--- config.mk ---
export PLATFORM = ihp-sg13g2
export DESIGN_NAME = cpu_trace_buffer
export DESIGN_NICKNAME = d
export VERILOG_FILES = /design/src/rtl/cpu_trace_buffer.sv
export SDC_FILE = /design/constraint.sdc
export NUM_CORES = 2
export LEC_CHECK = 0
export ABC_CLOCK_PERIOD_IN_PS = 2190
export BUFFER_PORTS_ARGS = -buffer_cell sg13g2_buf_2
export CAP_MARGIN = 25
export CORE_MARGIN = 22
export CORE_UTILIZATION = 35
export CTS_BUF_LIST = sg13g2_buf_16
export DETAILED_ROUTE_END_ITERATION = 12
export GPL_TIMING_DRIVEN = 0
export PLACE_DENSITY_LB_ADDON = 0.25
export SETUP_SLACK_MARGIN = 0.15
export SYNTH_ARGS = -nofsm -noshare
export SYNTH_HDL_FRONTEND = slang
export SYNTH_SLANG_ARGS = --single-unit
--- constraint.sdc ---
create_clock -name clk -period 2.19 [get_ports clk]
set_input_delay 0.438 -clock clk [delete_from_list [all_inputs] [get_ports clk]]
set_output_delay 0.438 -clock clk [all_outputs]
set_load 0.1 [all_outputs]
--- src/rtl/cpu_trace_buffer.sv ---
// Retirement trace buffer: captures CPU retire records into a FIFO and streams each as 4 x 32-bit beats.
// Optional PC window filter enabled by defining TRACE_PC_FILTER_EN (adds filt_lo / filt_hi inputs).
module cpu_trace_buffer #(
    parameter int DEPTH = 16,
    parameter int CNT_W = 16
) (
    input  logic                     clk,
    input  logic                     Reset,
    input  logic                     cap_en,
    input  logic                     PCWre,
    input  logic [31:0]              _PCOut,
    input  logic [31:0]              _instruction,
    input  logic                     RegWre,
    input  logic [4:0]               _ThirdReg,
    input  logic [31:0]              _WriteData,
`ifdef TRACE_PC_FILTER_EN
    input  logic [31:0]              filt_lo,
    input  logic [31:0]              filt_hi,
`endif
    output logic                     t_valid,
    input  logic                     t_ready,
    output logic [31:0]              t_data,
    output logic                     t_last,
    output logic [$clog2(DEPTH):0]   count,
    output logic                     empty,
    output logic                     full,
    output logic [CNT_W-1:0]         drop_cnt
);

    localparam int AW    = $clog2(DEPTH);
    localparam int REC_W = 102;

    localparam logic [AW-1:0]    PTR_ONE   = {{(AW-1){1'b0}}, 1'b1};
    localparam logic [AW-1:0]    PTR_ZERO  = {AW{1'b0}};
    localparam logic [AW:0]      CNT_ZERO  = {(AW+1){1'b0}};
    localparam logic [AW:0]      CNT_ONE   = {{AW{1'b0}}, 1'b1};
    localparam logic [AW:0]      CNT_FULL  = (AW+1)'(DEPTH);
    localparam logic [CNT_W-1:0] DROP_ONE  = {{(CNT_W-1){1'b0}}, 1'b1};
    localparam logic [CNT_W-1:0] DROP_MAX  = {CNT_W{1'b1}};
    localparam logic [CNT_W-1:0] DROP_ZERO = {CNT_W{1'b0}};

    typedef enum logic [2:0] {
        ST_IDLE = 3'd0,
        ST_B0   = 3'd1,
        ST_B1   = 3'd2,
        ST_B2   = 3'd3,
        ST_B3   = 3'd4
    } state_t;

    // Record layout: {pc[101:70], instr[69:38], regwre[37], reg[36:32], wdata[31:0]}
    logic [REC_W-1:0] mem_r [DEPTH];
    logic [AW-1:0]    wr_ptr_r;
    logic [AW-1:0]    rd_ptr_r;
    logic [AW-1:0]    rd_ptr_inc_s;
    state_t           state_r;
    logic             filt_ok_s;
    logic             push_req_s;
    logic             push_s;
    logic             pop_s;
    logic             drop_s;
    logic [AW:0]      count_nxt_s;
    logic [REC_W-1:0] rec_cur_s;
    logic [REC_W-1:0] rec_nxt_s;

    // PC window qualification of retirements
    always_comb begin
`ifdef TRACE_PC_FILTER_EN
        filt_ok_s = (_PCOut >= filt_lo) && (_PCOut <= filt_hi);
`else
        filt_ok_s = 1'b1;
`endif
    end

    // Push/pop/drop decisions; a full FIFO still accepts when the head record leaves this cycle
    always_comb begin
        rd_ptr_inc_s = rd_ptr_r + PTR_ONE;
        pop_s        = (state_r == ST_B3) && t_valid && t_ready;
        push_req_s   = cap_en && PCWre && filt_ok_s;
        push_s       = push_req_s && (!full || pop_s);
        drop_s       = push_req_s && full && !pop_s;
        rec_cur_s    = mem_r[rd_ptr_r];
        rec_nxt_s    = mem_r[rd_ptr_inc_s];
    end

    // Occupancy after this cycle's push and pop
    always_comb begin
        case ({push_s, pop_s})
            2'b10:   count_nxt_s = count + CNT_ONE;
            2'b01:   count_nxt_s = count - CNT_ONE;
            default: count_nxt_s = count;
        endcase
    end

    // Record storage; contents deliberately not reset
    always_ff @(posedge clk) begin
        if (push_s) begin
            mem_r[wr_ptr_r] <= {_PCOut, _instruction, RegWre, _ThirdReg, _WriteData};
        end
    end

    // Pointers, occupancy flags and saturating drop counter
    always_ff @(posedge clk or negedge Reset) begin
        if (!Reset) begin
            wr_ptr_r <= PTR_ZERO;
            rd_ptr_r <= PTR_ZERO;
            count    <= CNT_ZERO;
            empty    <= 1'b1;
            full     <= 1'b0;
            drop_cnt <= DROP_ZERO;
        end else begin
            if (push_s) begin
                wr_ptr_r <= wr_ptr_r + PTR_ONE;
            end else begin
                wr_ptr_r <= wr_ptr_r;
            end
            if (pop_s) begin
                rd_ptr_r <= rd_ptr_inc_s;
            end else begin
                rd_ptr_r <= rd_ptr_r;
            end
            count <= count_nxt_s;
            empty <= (count_nxt_s == CNT_ZERO);
            full  <= (count_nxt_s == CNT_FULL);
            if (drop_s && (drop_cnt != DROP_MAX)) begin
                drop_cnt <= drop_cnt + DROP_ONE;
            end else begin
                drop_cnt <= drop_cnt;
            end
        end
    end

    // Read FSM with registered beat outputs; every state holds its beat until accepted.
    // After B3 only records stored before this cycle chain on, so a record pushed in the
    // same cycle as the last pop is read via IDLE once its write has landed.
    always_ff @(posedge clk or negedge Reset) begin
        if (!Reset) begin
            state_r <= ST_IDLE;
            t_valid <= 1'b0;
            t_data  <= 32'h0000_0000;
            t_last  <= 1'b0;
        end else begin
            case (state_r)
                ST_IDLE: begin
                    if (count != CNT_ZERO) begin
                        state_r <= ST_B0;
                        t_valid <= 1'b1;
                        t_data  <= rec_cur_s[101:70];
                        t_last  <= 1'b0;
                    end else begin
                        state_r <= ST_IDLE;
                        t_valid <= 1'b0;
                        t_data  <= 32'h0000_0000;
                        t_last  <= 1'b0;
                    end
                end
                ST_B0: begin
                    if (t_ready) begin
                        state_r <= ST_B1;
                        t_data  <= rec_cur_s[69:38];
                    end else begin
                        state_r <= ST_B0;
                    end
                end
                ST_B1: begin
                    if (t_ready) begin
                        state_r <= ST_B2;
                        t_data  <= {rec_cur_s[37], 26'd0, rec_cur_s[36:32]};
                    end else begin
                        state_r <= ST_B1;
                    end
                end
                ST_B2: begin
                    if (t_ready) begin
                        state_r <= ST_B3;
                        t_data  <= rec_cur_s[31:0];
                        t_last  <= 1'b1;
                    end else begin
                        state_r <= ST_B2;
                    end
                end
                ST_B3: begin
                    if (t_ready && (count != CNT_ONE)) begin
                        state_r <= ST_B0;
                        t_data  <= rec_nxt_s[101:70];
                        t_last  <= 1'b0;
                    end else if (t_ready) begin
                        state_r <= ST_IDLE;
                        t_valid <= 1'b0;
                        t_data  <= 32'h0000_0000;
                        t_last  <= 1'b0;
                    end else begin
                        state_r <= ST_B3;
                    end
                end
                default: begin
                    state_r <= ST_IDLE;
                    t_valid <= 1'b0;
                    t_data  <= 32'h0000_0000;
                    t_last  <= 1'b0;
                end
            endcase
        end
    end

endmodule

==> summary.txt <==
Status: complete, but fails checks
Failing checks: max-fanout violations, negative setup slack
Initial Util: 0.351
DR WL/cell: 72.6 um
Flop pwr share: 0.408
Clock tree buffer depth: 4
Sw Ratio: 0.317
Routed Antenna Nets: 0
CTS tree: built
Worst Hold Margin: 0.208 ns
Levels on crit path: 10
Hold Path Cell Cnt: 3
Post-synthesis compound-gate area fraction: 0.0412
Fmax achieved: 370 MHz
Clock Sinks: 1,700
Dpl hpwl: 502,000 um
Syn-to-layout area delta: 31.0%
Yosys top cell area share: 0.546
Core ar.: 434,000 um2
Pleak: 16,500 nW
Layout Cells excl Fill: 8,849
Number of buffers and inverters on the critical path: 4
FF-to-FF path depth: 10
Die Footprint: 496,000 um2
Setup Skew: 0.0229 ns
Combinational power share: 0.411
CTS root buffer: buf_16
Cell taking the most area after synthesis: dfrbpq_1
Synth Register Bits: 1,700
RSZ-0062 raised after global routing: true
Die Span X: 704 um
Port Buffers: 60
Vias per cell: 7.34
Count leader, synth: mux2_1
Drt drc: 0
Syn avg cell area: 25.6 um2
Vias: 65,000
Final Cell Area: 200,000 um2
MaxCap Viol Count: 0
Chip Height: 704 um
Final period util: 1.23
Nets@finish: 8,925
Area share of and/or/nand/nor cells after synthesis: 0.0407
Final setup margin: -0.514 ns
Final core occ: 0.460
GPL Wtd Cong: 0.614
Final setup violation count: 31
Largest family of logic cells by synthesized area: multiplexers
# IOs: 164
Pint: 107 mW
Reg-to-reg slack, setup: -0.51 ns
XOR/XNOR Fraction of Synth Area: 0.00276
All-Layer GR Usage: 0.162
DRT Pass-1 Iters: 7
Worst path arrival time: 3.03 ns
Layout cell share with drive strength beyond 1: 0.164
VDD IR max: 19,600 uV
Worst Max-Slew Pin Slew: 0.988 ns
Metal3 wire len: 285,000 um
Netlist Area Pre-Place: 153,000 um2
Drt total wl: 642,000 um
YS warnings: 1
Slew Limit Headroom: 0.606
CP required: 2.51 ns
Number of DRC markers in iteration 0: 7,538
Startpoint class of the critical path: flip-flop
Family with the most delay on the worst path: compound AO/OA/AOI/OAI gates
Fin crit period: 2.70 ns
Hold Vio Cnt, Final: 0
Grt ovf: 0
Top cells by area, synth: dfrbpq_1 (55%), mux2_1 (22%), mux4_1 (9.1%)
Mux contribution to synthesized area: 0.308
Max Slew Vio Count: 0
Critical path class: reg -> reg
Worst Path Max Fanout: 8
Max-fanout violation count: 4
Peak per-stage delay on the critical path: 0.81 ns
Top post-synthesis cells by count: mux2_1 (1,821), dfrbpq_1 (1,700), mux4_1 (364), buf_1 (287), a22oi_1 (207)
Tapcells: 0
First-pass GRT wire length: 796,000 um
CP cell instances: buf_8, buf_2, buf_1, nor2_1, nand3_1, buf_1, a221oi_1, a221oi_1, and3_1, a22oi_1
Synth Instances: 5,965
Power share of the clock group: 0.181
Initial antenna violation count: 38
PwrDens: 787 nW/um2
Total CTS buffers: 262
Rows: 174
Clk pin slew, worst setup/hold paths: 0.03 ns
Netlist cell types: 37
Max Used Layer: Metal5
Metal4 WL: 84,600 um
DP Area: 170,000 um2
CP endpoint kind: flip-flop
Cells after DPL: 8,208
H-tree depth: 5
Largest net degree at the start of global routing: 17
Switching pwr: 49.8 mW
Ys flop type: dfrbpq_1
Seq/Total Area, Yosys: 0.546
Number of global-route vias before repair: 62,000
CP max-delay cell: a221oi_1
DRT Metal2 WL: 247,000 um
Worst-Skew Late Latency: 0.49 ns
Hold WC Path Type: in -> reg
==> stage by stage <==
step                total power [mW]  setup WS, ns  TNS (ns)
global route                     159        -0.509     -7.79
global placement                 110         -1.54   -130.75
floorplan                       89.1         0.381         0
finish                           157        -0.514     -7.71
CTS                              153        -0.494     -6.86
detailed placement               115         -2.97   -525.83
==> cell type report <==
type	instances	area, um2
fill	23600	234000
sequential	1700	83300
multi-input combinational	3497	60200
timing repair buffer	958	17900
buffer	702	13600
clock buffer	273	12400
tie	1632	11800
inverter	65	372
antenna	20	109
clock inverter	2	14.5
==> logic make-up (layout without fill, tap and decap cells) <==
| kind of cell | after synthesis | count (layout) |
|---|---|---|
| other cells | 1 | 1652 |
| flops | 1700 | 1700 |
| buf+inv | 767 | 2000 |
| xor+xnor | 29 | 29 |
| compound gates | 593 | 593 |
| simple gates | 690 | 690 |
| mux | 2185 | 2185 |
==> path summary, 6_finish.rpt <==
kind	startpoint	endpoint
worst max-delay path	state_r[2]	t_data[22]
worst min-delay path	t_ready	state_r[0]
worst min register to register	drop_cnt[11]	drop_cnt[11]
max in group asynchronous	Reset	t_data[19]
worst max register to register	state_r[2]	t_data[22]
min in group asynchronous	Reset	t_data[7]
==> layer usage <==
| metal | GRT usage | vias to the layer above |
|---|---|---|
| Metal1 | - | 27800 |
| Metal2 | 0.312 | 31500 |
| Metal3 | 0.267 | 4742 |
| Metal4 | 0.0570 | 929 |
| Metal5 | 0.0179 | - |
==> state kept, by name, summed over array words and instances, names as in the netlist <==
name / cells
empty: 1
count: 5
mem_r: 1632
wr_ptr_r: 4
full: 1
drop_cnt: 16
rd_ptr_r: 4
t_data: 32
t_valid: 1
state_r: 3
t_last: 1
==> timing repair <==
item                                   in CTS  in global routing
resized for setup                        1467                292
endpoints found under the hold margin       0                  1
setup buffers                             215                130
setup endpoints to repair                1238                975
cloned                                      0                  0
pin swaps                                 157                 86
hold buffers                                0                  1
==> power by group through the flow <==
stage | logic [mW] | registers [mW] | clock network [mW]
global placement | 46.2 | 63.7 | 0
detailed placement | 50.8 | 64.2 | 0
CTS | 60.8 | 63.9 | 28.0
finish | 64.6 | 64.1 | 28.4
global route | 64.9 | 64.8 | 29.2
floorplan | 26.0 | 63.1 | 0
==> cells in the final DEF (no fill, tap or decap), types with 90 or more instances in the layout <==
master	n
dfrbpq_1	1699
mux4_1	364
buf_2	204
mux2_1	1817
buf_4	221
buf_8	324
nor2_1	106
o21ai_1	185
a22oi_1	207
tiehi	1632
nand2_1	90
nand2b_1	133
buf_16	594
buf_1	589
==> worst register-to-register path, stage by stage, from the launching register on <==
cell and delay (ns):
dfrbpq_1 0.19, buf_8 0.08, buf_2 0.09, buf_1 0.16
nor2_1 0.18, nand3_1 0.08, buf_1 0.47, a221oi_1 0.13
a221oi_1 0.81, and3_1 0.30, a22oi_1 0.07
(Power assumes the default switching activity.)
